This run uses the IHP SG13G2 PDK with a modified .lib file. The gates' delay, capacitance and power values were changed, so the results differ from those of the original IHP SG13G2. The other PDK files (.lef, .gds, wire RC) are unchanged.

--- src/rtl/rrat_nway.sv ---
// rrat_nway: retirement register alias table.
//
// Holds the committed architectural-register -> physical-tag map. Up to
// SCALAR in-order retirements per cycle update the map (slot 0 is oldest);
// the tag each retirement displaces is returned one cycle later on
// free_valid/free_tag. On rollback the committed map is streamed to the
// front-end RAT, RECOVER_LANES entries per beat, while the map is frozen.
//
// Ports:
//   clock, reset   clock and asynchronous active-high reset
//   retire_en      per-slot retire valid
//   retire_areg    per-slot destination arch reg (packed, slot 0 in LSBs)
//   retire_ptag    per-slot newly committed physical tag
//   retire_ready   retires accepted (idle)
//   rollback       start recovery after this cycle's retires commit
//   free_valid     registered per-slot "old tag freed" pulse
//   free_tag       registered per-slot freed tag
//   rec_valid      recovery beat valid
//   rec_base       first arch reg index of the current beat
//   rec_tags       tags for rec_base .. rec_base+RECOVER_LANES-1 (lane 0 in LSBs)
//   rec_done       high with the last recovery beat
//   busy           recovery in progress
module rrat_nway #(
  parameter int unsigned SCALAR             = 2,
  parameter int unsigned NUM_ENTRIES        = 32,
  parameter int unsigned AREG_IDX_WIDTH     = 5,
  parameter int unsigned PREG_IDX_WIDTH     = 6,
  parameter int unsigned RECOVER_LANES      = 8,
  parameter bit          ZERO_REG_HARDWIRED = 1'b1,
  // Set to 0 when a producer intentionally drives retire_en while not ready.
  parameter bit          CHECK_RETIRE_HOLD  = 1'b1
) (
  input  logic                                    clock,
  input  logic                                    reset,
  input  logic [SCALAR-1:0]                       retire_en,
  input  logic [SCALAR*AREG_IDX_WIDTH-1:0]        retire_areg,
  input  logic [SCALAR*PREG_IDX_WIDTH-1:0]        retire_ptag,
  output logic                                    retire_ready,
  input  logic                                    rollback,
  output logic [SCALAR-1:0]                       free_valid,
  output logic [SCALAR*PREG_IDX_WIDTH-1:0]        free_tag,
  output logic                                    rec_valid,
  output logic [AREG_IDX_WIDTH-1:0]               rec_base,
  output logic [RECOVER_LANES*PREG_IDX_WIDTH-1:0] rec_tags,
  output logic                                    rec_done,
  output logic                                    busy
);

  localparam int unsigned AW = AREG_IDX_WIDTH;
  localparam int unsigned PW = PREG_IDX_WIDTH;
  localparam logic [AW-1:0] LANE_STEP = AW'(RECOVER_LANES);
  localparam logic [AW-1:0] LAST_BASE = AW'(NUM_ENTRIES - RECOVER_LANES);
  localparam bit            ONE_BEAT  = (NUM_ENTRIES == RECOVER_LANES);

  typedef enum logic {
    S_IDLE,
    S_RECOVER
  } state_t;

  state_t                     state_q;
  logic [PW-1:0]              map_q [NUM_ENTRIES];
  logic [AW-1:0]              rec_base_q;
  logic                       rec_valid_q;
  logic                       rec_done_q;
  logic                       busy_q;
  logic [SCALAR-1:0]          free_valid_q;
  logic [SCALAR*PW-1:0]       free_tag_q;

  logic [SCALAR-1:0]          commit;
  logic [SCALAR-1:0][AW-1:0]  areg;
  logic [SCALAR-1:0][PW-1:0]  ptag;
  logic [SCALAR-1:0][PW-1:0]  prev_tag;

  assign retire_ready = (state_q == S_IDLE);

  // Slot decode and qualification.
  always_comb begin
    areg   = '0;
    ptag   = '0;
    commit = '0;
    for (int unsigned j = 0; j < SCALAR; j++) begin
      areg[j]   = retire_areg[j*AW +: AW];
      ptag[j]   = retire_ptag[j*PW +: PW];
      commit[j] = retire_en[j] && (state_q == S_IDLE) &&
                  !(ZERO_REG_HARDWIRED && (areg[j] == '0));
    end
  end

  // Displaced tag for slot j: the youngest earlier committing slot that
  // targets the same arch reg, otherwise the current map entry. Scanning
  // older-to-younger lets the last match overwrite earlier ones.
  always_comb begin
    prev_tag = '0;
    for (int unsigned j = 0; j < SCALAR; j++) begin
      prev_tag[j] = map_q[areg[j]];
      for (int unsigned i = 0; i < j; i++) begin
        if (commit[i] && (areg[i] == areg[j])) begin
          prev_tag[j] = ptag[i];
        end
      end
    end
  end

  // Committed map. Later slots are assigned later in the loop, so the
  // youngest slot wins a same-cycle collision.
  always_ff @(posedge clock or posedge reset) begin
    if (reset) begin
      for (int unsigned i = 0; i < NUM_ENTRIES; i++) begin
        map_q[i] <= PW'(i);
      end
    end else begin
      for (int unsigned j = 0; j < SCALAR; j++) begin
        if (commit[j]) begin
          map_q[areg[j]] <= ptag[j];
        end
      end
    end
  end

  // Free-list return: one-cycle pulse the cycle after the retire.
  always_ff @(posedge clock or posedge reset) begin
    if (reset) begin
      free_valid_q <= '0;
      free_tag_q   <= '0;
    end else begin
      free_valid_q <= commit;
      for (int unsigned j = 0; j < SCALAR; j++) begin
        free_tag_q[j*PW +: PW] <= commit[j] ? prev_tag[j] : '0;
      end
    end
  end

  assign free_valid = free_valid_q;
  assign free_tag   = free_tag_q;

  // Recovery sequencer with registered beat controls.
  always_ff @(posedge clock or posedge reset) begin
    if (reset) begin
      state_q     <= S_IDLE;
      rec_base_q  <= '0;
      rec_valid_q <= 1'b0;
      rec_done_q  <= 1'b0;
      busy_q      <= 1'b0;
    end else begin
      unique case (state_q)
        S_IDLE: begin
          if (rollback) begin
            state_q     <= S_RECOVER;
            rec_base_q  <= '0;
            rec_valid_q <= 1'b1;
            rec_done_q  <= ONE_BEAT;
            busy_q      <= 1'b1;
          end
        end
        S_RECOVER: begin
          if (rec_done_q) begin
            state_q     <= S_IDLE;
            rec_base_q  <= '0;
            rec_valid_q <= 1'b0;
            rec_done_q  <= 1'b0;
            busy_q      <= 1'b0;
          end else begin
            rec_base_q <= rec_base_q + LANE_STEP;
            rec_done_q <= ((rec_base_q + LANE_STEP) == LAST_BASE);
          end
        end
        default: begin
          state_q <= S_IDLE;
        end
      endcase
    end
  end

  assign rec_valid = rec_valid_q;
  assign rec_base  = rec_base_q;
  assign rec_done  = rec_done_q;
  assign busy      = busy_q;

  // The map is frozen during recovery, so reading it directly at the
  // registered beat base gives the snapshot taken at the rollback edge.
  always_comb begin
    rec_tags = '0;
    for (int unsigned l = 0; l < RECOVER_LANES; l++) begin
      rec_tags[l*PW +: PW] = map_q[rec_base_q + AW'(l)];
    end
  end

  if (CHECK_RETIRE_HOLD) begin : g_retire_hold_chk
    a_retire_hold: assert property (@(posedge clock) disable iff (reset)
      (|retire_en) |-> retire_ready);
  end

endmodule

--- config.mk ---
export PLATFORM = ihp-sg13g2
export DESIGN_NAME = rrat_nway
export DESIGN_NICKNAME = d
export VERILOG_FILES = /design/src/rtl/rrat_nway.sv
export SDC_FILE = /design/constraint.sdc
export NUM_CORES = 1
export LEC_CHECK = 0
export BUFFER_PORTS_ARGS = -buffer_cell sg13g2_buf_2
export CAP_MARGIN = 20
export CORE_ASPECT_RATIO = 1.5
export CORE_MARGIN = 17
export CORE_UTILIZATION = 51
export CTS_CLUSTER_DIAMETER = 60
export DETAILED_ROUTE_END_ITERATION = 16
export LIB_FILES = /design/modified/sg13g2_stdcell_typ_1p20V_25C.lib
export PLACE_DENSITY = 0.67
export SLEW_MARGIN = 20
export SYNTH_ARGS = -nofsm -noshare
export SYNTH_HDL_FRONTEND = slang
export SYNTH_SLANG_ARGS = --single-unit
--- constraint.sdc ---
create_clock -name clock -period 3.55 [get_ports clock]
set_input_delay 0.8875 -clock clock [delete_from_list [all_inputs] [get_ports clock]]
set_output_delay 0.8875 -clock clock [all_outputs]
set_load 0.02 [all_outputs]
--- ihp-sg13g2_excerpts/config.mk ---
# Some lines of ihp-sg13g2/config.mk
# The design's config.mk overrides what is set with ?=.
export DONT_USE_CELLS += \
sg13g2_lgcp_1 \
sg13g2_sighold \
sg13g2_slgcp_1 \
sg13g2_dfrbp_2
export IO_PLACER_V ?= Metal2
export IO_PLACER_H ?= Metal3
export MIN_ROUTING_LAYER    ?= Metal2
export MAX_ROUTING_LAYER    ?= Metal5
--- ihp-sg13g2_excerpts/tech.lef ---
# Some lines of ihp-sg13g2/lef/sg13g2_tech.lef
LAYER Metal2
  TYPE ROUTING ;
  DIRECTION VERTICAL ;
  PITCH 0.48 ;
  WIDTH 0.20 ;
END Metal2
LAYER Metal3
  TYPE ROUTING ;
  DIRECTION HORIZONTAL ;
  PITCH 0.42 ;
  WIDTH 0.20 ;
END Metal3
LAYER Metal4
  TYPE ROUTING ;
  DIRECTION VERTICAL ;
  PITCH 0.48 ;
  WIDTH 0.20 ;
END Metal4
LAYER Metal5
  TYPE ROUTING ;
  DIRECTION HORIZONTAL ;
  PITCH 0.42 ;
  WIDTH 0.20 ;
END Metal5
# Some lines of ihp-sg13g2/lef/sg13g2_stdcell.lef
SITE CoreSite
  CLASS CORE ;
  SIZE 0.48 BY 3.78 ;
END CoreSite
--- ihp-sg13g2_excerpts/setRC.tcl ---
# Some lines of ihp-sg13g2/setRC.tcl
# kohm/um and pF/um, for estimates until the routed wires are extracted.
set_layer_rc -layer Metal2 -resistance 2.53519E-03 -capacitance 1.69121E-04
set_layer_rc -layer Metal3 -resistance 1.54329E-03 -capacitance 1.82832E-04
set_layer_rc -layer Metal4 -resistance 6.31424E-04 -capacitance 1.66454E-04
set_layer_rc -layer Metal5 -resistance 6.84051E-04 -capacitance 8.57431E-05
set_wire_rc -signal -resistance 2.07259E-03 -capacitance 1.73072E-04
set_wire_rc -clock -resistance 2.48603E-03 -capacitance 1.44812E-04
--- ihp-sg13g2_excerpts/modified/cells.lib ---
/* modified .lib (not the original values) */
/* Excerpt of the modified library that the flow read. It holds, for a selection of cell families,
   the type with the most instances after synthesis of run 1. It also covers part of the worst setup
   path after layout of run 1. Some of that path's arcs have their delay table, with only the index
   points near the path's slews and loads. Where several tables fit an arc's edges, the slowest sets
   its delay; tables that set no delay on this path are left out. Further tables are examples, with
   their first few index points only. Other cells, attributes and tables are omitted. */
/* /design/modified/sg13g2_stdcell_typ_1p20V_25C.lib (modified) */
library (sg13g2_stdcell_typ_1p20V_25C) {
  delay_model : table_lookup;
  capacitive_load_unit (1,pf);
  leakage_power_unit : "1pW";
  time_unit : "1ns";
  voltage_unit : "1V";
  nom_voltage : 1.2;
  power_lut_template (POWER_7x7ds1) {
    variable_1 : input_transition_time;
    variable_2 : total_output_net_capacitance;
  }
  lu_table_template (TIMING_DELAY_7x7ds1) {
    variable_1 : input_net_transition;
    variable_2 : total_output_net_capacitance;
  }
  power_lut_template (passive_POWER_7x1ds1) {
    variable_1 : input_transition_time;
  }
  cell (sg13g2_a21oi_1) {
    area : 9.072;
    cell_leakage_power : 136.228;
    pin (Y) {
      direction : "output";
      function : "!((A1*A2)+B1)";
      timing () {
        related_pin : "A1";
        timing_sense : negative_unate;
        timing_type : combinational;
        cell_rise (TIMING_DELAY_7x7ds1) {
          index_1 ("0.0186, 0.0966, 0.174");
          index_2 ("0.001, 0.0234, 0.039");
          values ( \
            "0.0295534, 0.112583, 0.169304", \
            "0.0457681, 0.133032, 0.19002", \
            "0.0546441, 0.150225, 0.207938" \
          );
        }
      }
    }
    pin (A1) {
      direction : "input";
      capacitance : 0.00220016;
    }
    pin (A2) {
      direction : "input";
      capacitance : 0.00222613;
    }
    pin (B1) {
      direction : "input";
      capacitance : 0.00210115;
    }
  }
  cell (sg13g2_and2_1) {
    area : 9.072;
    cell_leakage_power : 227.056;
    pin (X) {
      direction : "output";
      function : "(A*B)";
      timing () {
        related_pin : "A";
        timing_sense : positive_unate;
        timing_type : combinational;
        cell_rise (TIMING_DELAY_7x7ds1) {
          index_1 ("0.0186, 0.0966, 0.174");
          index_2 ("0.001, 0.0234, 0.039");
          values ( \
            "0.051712, 0.105364, 0.139452", \
            "0.07682, 0.131231, 0.16526", \
            "0.0932966, 0.148352, 0.182557" \
          );
        }
      }
    }
    pin (A) {
      direction : "input";
      capacitance : 0.00167809;
    }
    pin (B) {
      direction : "input";
      capacitance : 0.00167384;
    }
  }
  cell (sg13g2_buf_1) {
    area : 7.2576;
    pin (X) {
      direction : "output";
      function : "A";
      timing () {
        related_pin : "A";
        timing_sense : positive_unate;
        timing_type : combinational;
        cell_rise (TIMING_DELAY_7x7ds1) {
          index_1 ("0.0186, 0.0966, 0.174");
          index_2 ("0.0234, 0.039, 0.0648");
          values ( \
            "0.0991709, 0.136646, 0.198504", \
            "0.128336, 0.165872, 0.227633", \
            "0.14687, 0.184335, 0.2462" \
          );
        }
      }
    }
    pin (A) {
      direction : "input";
      capacitance : 0.00196915;
    }
  }
  cell (sg13g2_buf_2) {
    area : 9.072;
    pin (X) {
      direction : "output";
      function : "A";
      timing () {
        related_pin : "A";
        timing_sense : positive_unate;
        timing_type : combinational;
        cell_fall (TIMING_DELAY_7x7ds1) {
          index_1 ("0.0186, 0.0966, 0.174");
          index_2 ("0.001, 0.0468");
          values ( \
            "0.052501, 0.105408", \
            "0.0837027, 0.137728", \
            "0.104217, 0.15988" \
          );
        }
      }
    }
    pin (A) {
      direction : "input";
      capacitance : 0.00227876;
    }
  }
  cell (sg13g2_buf_4) {
    area : 14.5152;
    cell_leakage_power : 310.366;
    pin (X) {
      direction : "output";
      function : "A";
    }
    pin (A) {
      direction : "input";
      capacitance : 0.00322087;
    }
  }
  cell (sg13g2_dfrbpq_1) {
    area : 48.9888;
    cell_leakage_power : 576.883;
    pin (Q) {
      direction : "output";
      function : "IQ";
      timing () {
        related_pin : "CLK";
        timing_sense : non_unate;
        timing_type : rising_edge;
        cell_rise (TIMING_DELAY_7x7ds1) {
          index_1 ("0.0186, 0.0966, 0.174");
          index_2 ("0.001, 0.0234");
          values ( \
            "0.107855, 0.152874", \
            "0.133779, 0.179194", \
            "0.151491, 0.196822" \
          );
        }
      }
    }
    pin (CLK) {
      direction : "input";
      capacitance : 0.0026035;
      internal_power () {
        rise_power (passive_POWER_7x1ds1) {
          index_1 ("0.0186, 0.0966");
          values ( \
            "0.00706995, 0.00682272" \
          );
        }
      }
    }
    pin (D) {
      direction : "input";
      capacitance : 0.00133444;
    }
    pin (RESET_B) {
      direction : "input";
      capacitance : 0.00478146;
    }
    ff (IQ,IQN) {
      clear : "RESET_B'";
      clocked_on : "CLK";
      next_state : "D";
    }
  }
  cell (sg13g2_inv_1) {
    area : 5.4432;
    cell_leakage_power : 75.6038;
    pin (Y) {
      direction : "output";
      function : "!(A)";
      timing () {
        related_pin : "A";
        timing_sense : negative_unate;
        timing_type : combinational;
        cell_rise (TIMING_DELAY_7x7ds1) {
          index_1 ("0.0186, 0.0966");
          index_2 ("0.001, 0.0234");
          values ( \
            "0.0123388, 0.0509381", \
            "0.0239, 0.0764274" \
          );
        }
      }
    }
    pin (A) {
      direction : "input";
      capacitance : 0.00286745;
    }
  }
  cell (sg13g2_mux2_1) {
    area : 18.144;
    cell_leakage_power : 229.095;
    pin (X) {
      direction : "output";
      function : "(!S*A0)+(S*A1)";
      internal_power () {
        related_pin : "S";
        rise_power (POWER_7x7ds1) {
          index_1 ("0.0186, 0.0966");
          index_2 ("0.001, 0.0234");
          values ( \
            "0.00753372, 0.00784962", \
            "0.00745791, 0.00775779" \
          );
        }
      }
    }
    pin (A0) {
      direction : "input";
      capacitance : 0.00211322;
    }
    pin (A1) {
      direction : "input";
      capacitance : 0.0021923;
    }
    pin (S) {
      direction : "input";
      capacitance : 0.00383824;
    }
  }
  cell (sg13g2_mux4_1) {
    area : 38.1024;
    pin (X) {
      direction : "output";
      function : "(A0*(!S0*!S1))+(A1*(S0*!S1))+(A2*(!S0*S1))+(A3*(S0*S1))";
      timing () {
        related_pin : "S1";
        timing_sense : negative_unate;
        timing_type : combinational;
        when : "(A1 * !A3 * S0)";
        cell_fall (TIMING_DELAY_7x7ds1) {
          index_1 ("0.0966, 0.174");
          index_2 ("0.001, 0.0234");
          values ( \
            "0.0934474, 0.145574", \
            "0.108034, 0.159614" \
          );
        }
      }
    }
    pin (A0) {
      direction : "input";
      capacitance : 0.00211462;
    }
    pin (A1) {
      direction : "input";
      capacitance : 0.0020974;
    }
    pin (A2) {
      direction : "input";
      capacitance : 0.0021136;
    }
    pin (A3) {
      direction : "input";
      capacitance : 0.00216054;
    }
    pin (S0) {
      direction : "input";
      capacitance : 0.00626907;
    }
    pin (S1) {
      direction : "input";
      capacitance : 0.00381372;
    }
  }
  cell (sg13g2_nand2_1) {
    area : 7.2576;
    cell_leakage_power : 93.4324;
    pin (Y) {
      direction : "output";
      function : "!(A*B)";
      timing () {
        related_pin : "A";
        timing_sense : negative_unate;
        timing_type : combinational;
        cell_rise (TIMING_DELAY_7x7ds1) {
          index_1 ("0.0186, 0.0966");
          index_2 ("0.001, 0.0234, 0.039");
          values ( \
            "0.0129493, 0.0495104, 0.0741547", \
            "0.0249122, 0.0738224, 0.0993459" \
          );
        }
      }
    }
    pin (A) {
      direction : "input";
      capacitance : 0.0023376;
    }
    pin (B) {
      direction : "input";
      capacitance : 0.00241228;
    }
  }
  cell (sg13g2_nor2_1) {
    area : 7.2576;
    cell_leakage_power : 94.5328;
    pin (Y) {
      direction : "output";
      function : "!(A+B)";
      timing () {
        related_pin : "A";
        timing_sense : negative_unate;
        timing_type : combinational;
        cell_rise (TIMING_DELAY_7x7ds1) {
          index_1 ("0.0186, 0.0966");
          index_2 ("0.001, 0.0234, 0.039");
          values ( \
            "0.0243298, 0.100292, 0.152364", \
            "0.0380541, 0.118343, 0.17059" \
          );
        }
      }
    }
    pin (A) {
      direction : "input";
      capacitance : 0.00228051;
    }
    pin (B) {
      direction : "input";
      capacitance : 0.00218929;
    }
  }
  cell (sg13g2_o21ai_1) {
    area : 9.072;
    cell_leakage_power : 220.354;
    pin (Y) {
      direction : "output";
      function : "!((A1+A2)*B1)";
      timing () {
        related_pin : "A1";
        timing_sense : negative_unate;
        timing_type : combinational;
        cell_rise (TIMING_DELAY_7x7ds1) {
          index_1 ("0.0186, 0.0966, 0.174");
          index_2 ("0.001, 0.0234, 0.039");
          values ( \
            "0.0421101, 0.140885, 0.20852", \
            "0.0600694, 0.1613, 0.229113", \
            "0.0717469, 0.178772, 0.246833" \
          );
        }
      }
      internal_power () {
        related_pin : "B1";
        rise_power (POWER_7x7ds1) {
          index_1 ("0.0186, 0.0966");
          index_2 ("0.001, 0.0234, 0.039");
          values ( \
            "0.00153626, 0.00200214, 0.00199522", \
            "0.00139714, 0.00178803, 0.00182338" \
          );
        }
      }
    }
    pin (A1) {
      direction : "input";
      capacitance : 0.00330412;
    }
    pin (A2) {
      direction : "input";
      capacitance : 0.00327379;
    }
    pin (B1) {
      direction : "input";
      capacitance : 0.00314544;
    }
  }
  cell (sg13g2_or4_1) {
    area : 14.5152;
    cell_leakage_power : 184.922;
    pin (X) {
      direction : "output";
      function : "(A+B+C+D)";
      timing () {
        related_pin : "A";
        timing_sense : positive_unate;
        timing_type : combinational;
        cell_rise (TIMING_DELAY_7x7ds1) {
          index_1 ("0.0186, 0.0966");
          index_2 ("0.001, 0.0234");
          values ( \
            "0.0439075, 0.0891742", \
            "0.0719095, 0.117077" \
          );
        }
      }
    }
    pin (A) {
      direction : "input";
      capacitance : 0.00201852;
    }
    pin (B) {
      direction : "input";
      capacitance : 0.00194778;
    }
    pin (C) {
      direction : "input";
      capacitance : 0.00192222;
    }
    pin (D) {
      direction : "input";
      capacitance : 0.00185819;
    }
  }
  cell (sg13g2_tielo) {
    area : 7.2576;
    cell_leakage_power : 65.9467;
    pin (L_LO) {
      direction : "output";
      function : "0";
    }
  }
  cell (sg13g2_xnor2_1) {
    area : 14.5152;
    cell_leakage_power : 214.244;
    pin (Y) {
      direction : "output";
      function : "!(A^B)";
      timing () {
        related_pin : "A";
        timing_sense : non_unate;
        timing_type : combinational;
        cell_rise (TIMING_DELAY_7x7ds1) {
          index_1 ("0.0186, 0.0966");
          index_2 ("0.001, 0.0234, 0.039");
          values ( \
            "0.0326377, 0.111849, 0.165808", \
            "0.0491627, 0.13115, 0.185327" \
          );
        }
      }
    }
    pin (A) {
      direction : "input";
      capacitance : 0.00421634;
    }
    pin (B) {
      direction : "input";
      capacitance : 0.00381623;
    }
  }
}
Results with the modified .lib:
Word-level counts from Yosys, hierarchy flattened. Cells that the tools add are included.

Add/subtract/negate cells: 8. Multipliers: 0. Divide/modulo/power cells: 0. $lt $le $gt $ge: 12. Equal/unequal tests: 4. Shifts and indexed selects: 0. Multiplexer cells: 53. Bitwise gates (word level): 11. Reductions and logical operators: 12.

Operators by type and width (count): $bwmux W192 (2); $mux W192 (2); $bmux W6 S5 (10); $mux W6 (25); $demux W6 S5 (2); $ge A6 B6 Y1 const B (10); $not A5 Y6 (10); $add A5 B3 Y5 const B (4); $lt A6 B1 Y1 const B (2); $add A5 B2 Y5 const B (2); $logic_not A5 Y1 (2); $mux W5 (2); $pmux W5 S2 (1); $logic_and A1 B1 Y1 (7); $mux W1 (6); $pmux W1 S2 (3); $add A5 B1 Y5 const B (1); $add A5 B4 Y5 const B (1); $eq A5 B5 Y1 (1); $eq A5 B5 Y1 const B (1); $ne A2 B1 Y1 const B (2); $logic_not A1 Y1 (2); $reduce_and A2 Y1 (1); $not A1 Y1 (1).

Bits in registers: 214. Bits in latches: 0. Memory bits (writable): 0. ROM bits: 0. Input bits: 27. Memories: 0.

Longest topological paths before layout. Gate-level depths: netlist of run 1.

Depth after elaboration: 9. Gate-level depth with buffers: 11.

Worst setup path after synthesis of run 1. OpenSTA, ideal clock, no wires.

Path type: register -> output. Start: register rec_base_q[3] (netlist: rec_base[3]). End: output rec_tags[10]. Arrival: 700 ps. Required time: 2663 ps. Path slack: 1962 ps. Cell stages (with the launch flop): 5. Path buffers: 3. Cells stage by stage: dfrbpq_1 > buf_1 > buf_4 > buf_2 > mux4_1.

Word-level cells in the longest chain between the ends: 5.

RTL lines: start, declared (RTL line 62) `logic [AW-1:0] rec_base_q;`; start signal, assigned (RTL line 163) `rec_base_q <= rec_base_q + LANE_STEP;`; $add A5 B1 Y5 (RTL line 184) `rec_tags[l*PW +: PW] = map_q[rec_base_q + AW'(l)];`; $not A5 Y6 (not written as such) (RTL line 184); $bmux W6 S5 (RTL line 184); $mux W6 (not written as such) (2 in series) (RTL line 184); end, declared (RTL line 44) `output logic [RECOVER_LANES*PREG_IDX_WIDTH-1:0] rec_tags,`.

Every way passes these cells. The select of a mux whose other input is x is not followed.

Worst setup path in the final report of run 1.
Start: register rec_base_q[4] (netlist: rec_base[4]). End: output rec_tags[36].

Word-level cells in the longest chain between the ends: 5.

RTL lines (RTL line): $add A5 B3 Y5 (184); $not A5 Y6 (not written as such) (184); $bmux W6 S5 (184); $mux W6 (not written as such) (2 in series) (184).

Every way passes these cells. The select of a mux whose other input is x is not followed.

Use of the excerpt's cells after synthesis of run 1.
Instances and area: mux2_1 (count 222, area of all instances 4028.0 um^2); dfrbpq_1 (count 205, area of all instances 10042.7 um^2); nand2_1 (count 175, area of all instances 1270.1 um^2); o21ai_1 (count 171, area of all instances 1551.3 um^2); a21oi_1 (count 111, area of all instances 1007.0 um^2); nor2_1 (count 95, area of all instances 689.5 um^2); mux4_1 (count 89, area of all instances 3391.1 um^2); buf_4 (count 74, area of all instances 1074.1 um^2); inv_1 (count 72, area of all instances 391.9 um^2); buf_1 (count 69, area of all instances 500.8 um^2); buf_2 (count 50, area of all instances 453.6 um^2); and2_1 (count 12, area of all instances 108.9 um^2); xnor2_1 (count 3, area of all instances 43.5 um^2); or4_1 (count 2, area of all instances 29.0 um^2); tielo (count 1, area of all instances 7.3 um^2); types not in the excerpt (25) (count 295, area of all instances 3698.7 um^2); all cells (count 1646, area of all instances 28287.4 um^2).

Cell delays on the worst setup path of the routed design of run 1. Extracted parasitics: loads include the wires, and delays are computed at the effective capacitance, not at the whole load.

Path type: register -> output. Launch clock arrival: 0.2044 ns.

Arcs: dfrbpq_1 (arc CLK->Q, edges rise->rise, wire delay to the input 0.0000 ns, input transition 0.0203 ns, load capacitance 0.0159 pF, arc delay 0.1383 ns); buf_1 (arc A->X, edges rise->rise, wire delay to the input 0.0002 ns, input transition 0.0502 ns, load capacitance 0.0358 pF, arc delay 0.1404 ns); buf_1 (arc A->X, edges rise->rise, wire delay to the input 0.0006 ns, input transition 0.1300 ns, load capacitance 0.0460 pF, arc delay 0.1899 ns); buf_1 (arc A->X, edges rise->rise, wire delay to the input 0.0016 ns, input transition 0.1656 ns, load capacitance 0.0446 pF, arc delay 0.1948 ns); buf_1 (arc A->X, edges rise->rise, wire delay to the input 0.0006 ns, input transition 0.1607 ns, load capacitance 0.0423 pF, arc delay 0.1886 ns); mux4_1 (arc S1->X, edges rise->fall, wire delay to the input 0.0005 ns, input transition 0.1529 ns, load capacitance 0.0118 pF, arc delay 0.1288 ns); buf_2 (arc A->X, edges fall->fall, wire delay to the input 0.0002 ns, input transition 0.0445 ns, load capacitance 0.0223 pF, arc delay 0.0875 ns).

Arrival: 1.2768 ns. Required time: 2.6625 ns. Path slack: 1.3858 ns.

Results with the modified .lib:
==> results_dict.tcl, run 1 <==
set metrics [dict create \
    die-area_sq_um 73000 \
    ys.flop_type "dfrbpq_1" \
    synth-seq-cells 205 \
    setup_tns_ns 0 \
    cts_tree "built" \
    vias_per_cell 8.05 \
    maxCapViolations 0 \
    synthToLayoutAreaGrowth_pct 3.83 \
    r2r-start "state_q" \
    reg2reg_depth 8 \
    post-route-period-util 0.610 \
    grt_usage 0.145 \
    fin_ws_ns 1.39 \
    synthCells 1646 \
    relSlewSlack 0.833 \
    drive_gt1_frac 0.0900 \
    tapCellCount 0 \
    min_period_ns 2.16 \
    cts_resized 0 \
    drt_wl_total_mm 81.4 \
    fp.dieH_microns 322 \
    final_antenna_net_count 0 \
    grt_overflow 0 \
    io_pins 98 \
    routedWlPerCell_microns 46.0 \
    synth_area_sq_um 28300 \
    htree_levels 2 \
    io_buffers 94 \
    finalHoldViolations 0 \
    clockRootBuffer "buf_16" \
    ir_worst_vdd_v 0.00915 \
    drv_fanout 0 \
    grt_pass1_vias 13500 \
    drt-metal2-wl_mm 37.7 \
    grt_max_degree 9 \
    ys_types 40 \
    wl_metal4_mm 12.3 \
    pre_cts_ws_ns 1.34 \
    ys_top_cells_by_area "dfrbpq_1 36%, mux2_1 14%, mux4_1 12%" \
    netlist.area_leader.share 0.355 \
    tightest_slew_ns 0.418 \
    wl_metal3_mm 31.2 \
    insertion_delay_ns 0.21 \
    die_w_microns 226 \
    min_from "busy" \
    clock-sinks 205 \
    leakage_nw 1970 \
    drt_iter0_drc 1691 \
    rows 75 \
    worstHoldPathType "flip-flop to flip-flop" \
    grt_antenna_before_repair 0 \
    fill_cells 2967 \
    rsz0062_at_grt "no" \
    crit_type "flip-flop to output port" \
    first_pass_iters 5 \
    postCtsSetupRepairBufs 0 \
    drc 0 \
    dp_hpwl_mm 65.4 \
    synth.avg_cell_area_sq_um 17.2 \
    max_freq_mhz 462 \
    core-area_sq_um 54400 \
    skew_ns 0.00618 \
    ctsHoldBuffers 0 \
    vias 14200 \
    run_status "completed" \
    final_nets 1790 \
    crit_path_start_kind "flip-flop" \
    grt_pass1_wl_mm 115 \
    slew_violations 0 \
    critPathLaunch "rec_base[4]" \
    yosysWarnings 1 \
    crit_arrival_ns 1.28 \
    setup_violations 0 \
    crit_required_ns 2.66 \
    crit_path_end_kind "output port" \
    whs_path_depth 2 \
    path_clk_slew_ns 0.02 \
    synth_largest_area_cell "dfrbpq_1" \
    synthTopCellsByCount "222 x mux2_1, 205 x dfrbpq_1, 175 x nand2_1" \
    power_density_nw_per_um2 306 \
    gp_congestion 0.614 \
    cts_max_path_buffers 3 \
    numCtsBuffers 33 \
    cp_max_fo 8 \
    ys_seq_area_frac 0.355 \
    yosysMostFrequentCell "mux2_1" \
    start_util 0.520 \
    n_antenna_cell 0 \
]
[metrics by stage]
step                 util  hold slack (ns)  instances  total power [mW]  cell area [sq um]
floorplan               -            0.200       1648              5.43              28300
global placement    0.510            0.196       1728              6.71              27700
detailed placement  0.510            0.195       1728              6.77              27700
CTS                 0.540            0.200       1767              8.94              29400
global route        0.540            0.217       1767              9.42              29400
finish              0.540            0.201       1767              8.99              29400
[placed cells by master, fill, tap and decap left out, types with 4 or more instances in the layout]
| cell | n |
|---|---|
| nand2_1 | 175 |
| nor2_1 | 95 |
| inv_1 | 73 |
| mux2_1 | 222 |
| nand3_1 | 55 |
| o21ai_1 | 171 |
| nor3_2 | 7 |
| nor2_2 | 7 |
| nand2b_1 | 34 |
| nor4_1 | 14 |
| nand3b_1 | 7 |
| buf_1 | 217 |
| and2_1 | 12 |
| nand4_1 | 20 |
| a22oi_1 | 23 |
| mux4_1 | 89 |
| nor3_1 | 12 |
| buf_16 | 35 |
| buf_2 | 94 |
| a21oi_2 | 4 |
| a21oi_1 | 111 |
| nor2b_1 | 35 |
| a221oi_1 | 15 |
| dfrbpq_1 | 205 |
| a21o_1 | 4 |
[flip-flops by register name, summed over array words and instances, names as in the netlist]
signal and flops:
free_valid 2, state_q 1, map_q 186, free_tag 12
rec_done 1, rec_base 2, busy 1
[worst max-delay path, cell delays in order (launching register included)]
cell	delay [ns]
dfrbpq_1	0.14
buf_1	0.14
buf_1	0.19
buf_1	0.19
buf_1	0.19
mux4_1	0.13
buf_2	0.09
[worst paths after layout]
| check | endpoint | slack, ns |
|---|---|---|
| setup / recovery | rec_tags[36] | 1.39 |
| hold / removal | busy | 0.20 |
| setup reg to reg | map_q[157] | 2.32 |
| hold reg to reg | busy | 0.20 |
| max in group asynchronous | map_q[132] | 1.68 |
| min in group asynchronous | map_q[48] | 0.97 |
[layout make-up]
class                           count  area [sq um]  area share
Timing Repair Buffer              311          2430      0.0827
Clock inverter                      3          20.0    0.000680
Multi-Input combinational cell   1134         14800       0.505
Sequential cell                   205         10000       0.342
Tie cell                            3          21.8    0.000741
Inverter                           75           421      0.0143
Clock buffer                       36          1610      0.0549
[layer usage]
layer / GRT usage / part of all wire / vias up
Metal2: 0.363 / 0.46 / 6893
Metal3: 0.195 / 0.38 / 1027
Metal4: 0.0451 / 0.15 / 28
Metal5: 0 / 0.0018 / -
Metal1: - / - / 6275
[where the power goes]
group	internal [mW]	total, mW	switching (mW)
combinational	1.56	3.18	1.62
clock	1.46	2.15	0.690
sequential	2.81	3.66	0.847
[kinds of logic (layout without fill, tap and decap cells)]
logic type / after synthesis / after routing / share of synthesized area
AO/OA/AOI/OAI: 328 / 328 / 0.111
XOR/XNOR: 6 / 6 / 0.00308
buffers and inverters: 306 / 425 / 0.121
flip-flops: 205 / 205 / 0.355
multiplexers: 311 / 311 / 0.262
other: 1 / 3 / 0.000257
AND/OR/NAND/NOR: 489 / 489 / 0.148
(Power assumes the default switching activity.)
==> run 2: changes to the inputs <==
--- a/config.mk
+++ b/config.mk
@@ -5,6 +5,7 @@
 export SDC_FILE = /design/constraint.sdc
 export NUM_CORES = 1
 export LEC_CHECK = 0
+export ABC_AREA = 1
 export BUFFER_PORTS_ARGS = -buffer_cell sg13g2_buf_2
 export CAP_MARGIN = 20
 export CORE_ASPECT_RATIO = 1.5
@@ -13,7 +14,7 @@
 export CTS_CLUSTER_DIAMETER = 60
 export DETAILED_ROUTE_END_ITERATION = 16
 export LIB_FILES = /design/modified/sg13g2_stdcell_typ_1p20V_25C.lib
-export PLACE_DENSITY = 0.67
+export PLACE_DENSITY = 0.66
 export SLEW_MARGIN = 20
 export SYNTH_ARGS = -nofsm -noshare
 export SYNTH_HDL_FRONTEND = slang
==> constraint.sdc (replaced) <==
create_clock -name clock -period 2 [get_ports clock]
set_input_delay 0.5 -clock clock [delete_from_list [all_inputs] [get_ports clock]]
set_output_delay 0.5 -clock clock [all_outputs]
set_load 0.02 [all_outputs]
Results with the modified .lib:
==> run 2 against run 1 <==
Power is 73% higher. Synthesized cell count up 56%. Cell count increased by 51%. Register-to-register slack worse by 1.4 ns. Combinational power is 65% higher. Worst hold slack worse by 0.010 ns. Area after synthesis is 8.1% higher. Cell area rose by 6.6%. Non-clock buffer count rose by 15. Global-route usage increased by 1.7 points. Critical path depth up 1.
==> results_dict.tcl, run 2 <==
set metrics [dict create \
    first_pass_iters 5 \
    drv_fanout 0 \
    tapCellCount 0 \
    final_cells 2675 \
    numCtsBuffers 33 \
    n_antenna_cell 0 \
    ys_seq_area_frac 0.328 \
    gp_congestion 0.604 \
    swShare 0.404 \
    synth_largest_area_cell "dfrbpq_1" \
    grt_pass1_wl_mm 139 \
    yosysWarnings 1 \
    layout_commonest_cell "nand2_1" \
    crit_required_ns 1.50 \
    power_switching_mw 6.27 \
    fp.dieH_microns 334 \
    post-route-period-util 0.844 \
    largest_register_ff_count 186 \
    clock-sinks 205 \
    setup_violations 0 \
    cts_resized 0 \
    reg2reg_depth 10 \
    worstPathCellList "buf_1, buf_1, buf_1, buf_1, a21oi_1, a22oi_1, buf_2" \
    synthTopCellsByCount "567 x nand2_1, 434 x nor2_1, 338 x nand3_1" \
    rsz0062_at_grt "no" \
    drive_gt1_frac 0.102 \
    die-area_sq_um 78100 \
    slowest_stage "dfrbpq_1" \
    cp_slowest_stage_delay_ns 0.18 \
    drt_iter0_drc 1990 \
    netlist.area_leader.share 0.328 \
    min_period_ns 1.69 \
    tightest_slew_ns 0.376 \
    synthCells 2568 \
    core-area_sq_um 58700 \
    ctsHoldBuffers 0 \
    ir_worst_vdd_v 0.0202 \
    slew_violations 0 \
    crit_path_end_kind "output port" \
    crit_path_start_kind "flip-flop" \
    synth-seq-cells 205 \
    routedWlPerCell_microns 36.6 \
    ys.flop_type "dfrbpq_1" \
    vias 18700 \
    dp_hpwl_mm 78.8 \
    pwr-share-seq 0.419 \
    skew_ns 0.00519 \
    drt_wl_total_mm 97.9 \
    path_clk_slew_ns 0.02 \
    ys_top_cells_by_area "dfrbpq_1 33%, nand2_1 13%, nor2_1 10%" \
    whs_path_depth 2 \
    grt_max_degree 9 \
    start_util 0.521 \
    drc 0 \
    cp_max_fo 8 \
    cts_tree "built" \
    largest_register "map_q" \
    crit_arrival_ns 1.19 \
    grt_pass1_vias 17000 \
    finalHoldViolations 0 \
    postCtsSetupRepairBufs 0 \
    vias_per_cell 6.97 \
    final_antenna_net_count 0 \
    final_cell_mix "567 x nand2_1, 434 x nor2_1, 338 x nand3_1" \
    max_freq_mhz 593 \
    insertion_delay_ns 0.21 \
    leakage_nw 2070 \
    cts_max_path_buffers 3 \
    hold_slack_ns 0.190 \
    rows 78 \
    final_nets 2696 \
    ys_types 32 \
    critPathMostFrequentCell "buf_1" \
    crit_type "flip-flop to output port" \
    pwr-share-clk 0.244 \
    die_w_microns 234 \
    run_status "completed" \
    synth_area_sq_um 30600 \
    worstHoldPathType "flip-flop to flip-flop" \
    yosysMostFrequentCell "nand2_1" \
    combinationalPowerShare 0.337 \
    intPower_mw 9.27 \
    htree_levels 2 \
    io_buffers 94 \
    grt_antenna_before_repair 0 \
    power_density_nw_per_um2 496 \
    finalPower_mw 15.5 \
    maxCapViolations 0 \
    setup_tns_ns 0 \
    clockRootBuffer "buf_16" \
    synth.avg_cell_area_sq_um 11.9 \
    grt_overflow 0 \
    io_pins 98 \
    placed_cells 2634 \
    synthToLayoutAreaGrowth_pct 2.43 \
    relSlewSlack 0.850 \
    grt_usage 0.161 \
]
==> run 2: cell types whose count changed after synthesis, sizes merged, moves of 31 or more <==
| cell | previous run | this run |
|---|---|---|
| o21ai | 171 | 140 |
| nor2 | 102 | 448 |
| nor3 | 19 | 152 |
| mux2 | 222 | 1 |
| mux4 | 89 | 0 |
| inv | 75 | 209 |
| buf | 231 | 262 |
| nand3 | 55 | 338 |
| nand2 | 176 | 612 |
==> run 2: final timing paths <==
path,slack [ns],endpoint,start
worst max-delay path,0.31,rec_tags[35],rec_base[3]
worst min-delay path,0.19,map_q[20],map_q[20]
worst max register to register,0.95,map_q[175],state_q
worst min register to register,0.19,map_q[20],map_q[20]
max in group asynchronous,0.94,rec_base[4],reset
min in group asynchronous,0.50,map_q[17],reset
==> run 2: power by group through the flow <==
stage | sequential (mW) | clock, mW | combinational [mW]
floorplan | 5.52 | 0 | 3.42
global placement | 6.46 | 0 | 5.02
detailed placement | 6.46 | 0 | 5.10
CTS | 6.46 | 3.79 | 5.12
global route | 6.63 | 3.93 | 5.72
finish | 6.52 | 3.79 | 5.24
==> run 2: cell families (layout without fill, tap and decap cells) <==
logic type / count (synthesis) / in the layout / share of synthesized area
compound gates: 300 / 300 / 0.0922
xor+xnor: 5 / 5 / 0.00237
buf+inv: 471 / 576 / 0.154
flops: 205 / 205 / 0.328
mux: 1 / 1 / 0.000593
other cells: 1 / 3 / 0.000237
simple gates: 1585 / 1585 / 0.422
==> run 2: critical path, delay by kind of cell (launching register included) <==
| kind | cells | cell delay, ns |
|---|---|---|
| DFF | 1 | 0.18 |
| buffers and inverters | 5 | 0.67 |
| AOI/OAI and AO/OA | 2 | 0.13 |
==> run 2: area by class of cell <==
type                    count  area, sq um
fillers                  3623        27400
inverters                 209         1270
repair buffers            326         2560
flip-flops and latches    205        10000
tie cells                   3         21.8
clock inverters             5         32.7
clock buffers              36         1590
multi-input cells        1891        15800
==> run 2: metrics by stage <==
stage               utilization  setup WS [ns]  area [sq um]
floorplan                     -          0.406         30600
global placement          0.506          0.503         29700
detailed placement        0.506          0.458         29700
CTS                       0.533          0.318         31300
global route              0.533          0.234         31300
finish                    0.533          0.313         31300
==> run 2: routing by layer <==
metal / global-route usage / wire (microns)
Metal2: 0.374 / 41200
Metal4: 0.0360 / 13600
Metal3: 0.248 / 42400
Metal5: 0.00302 / 756
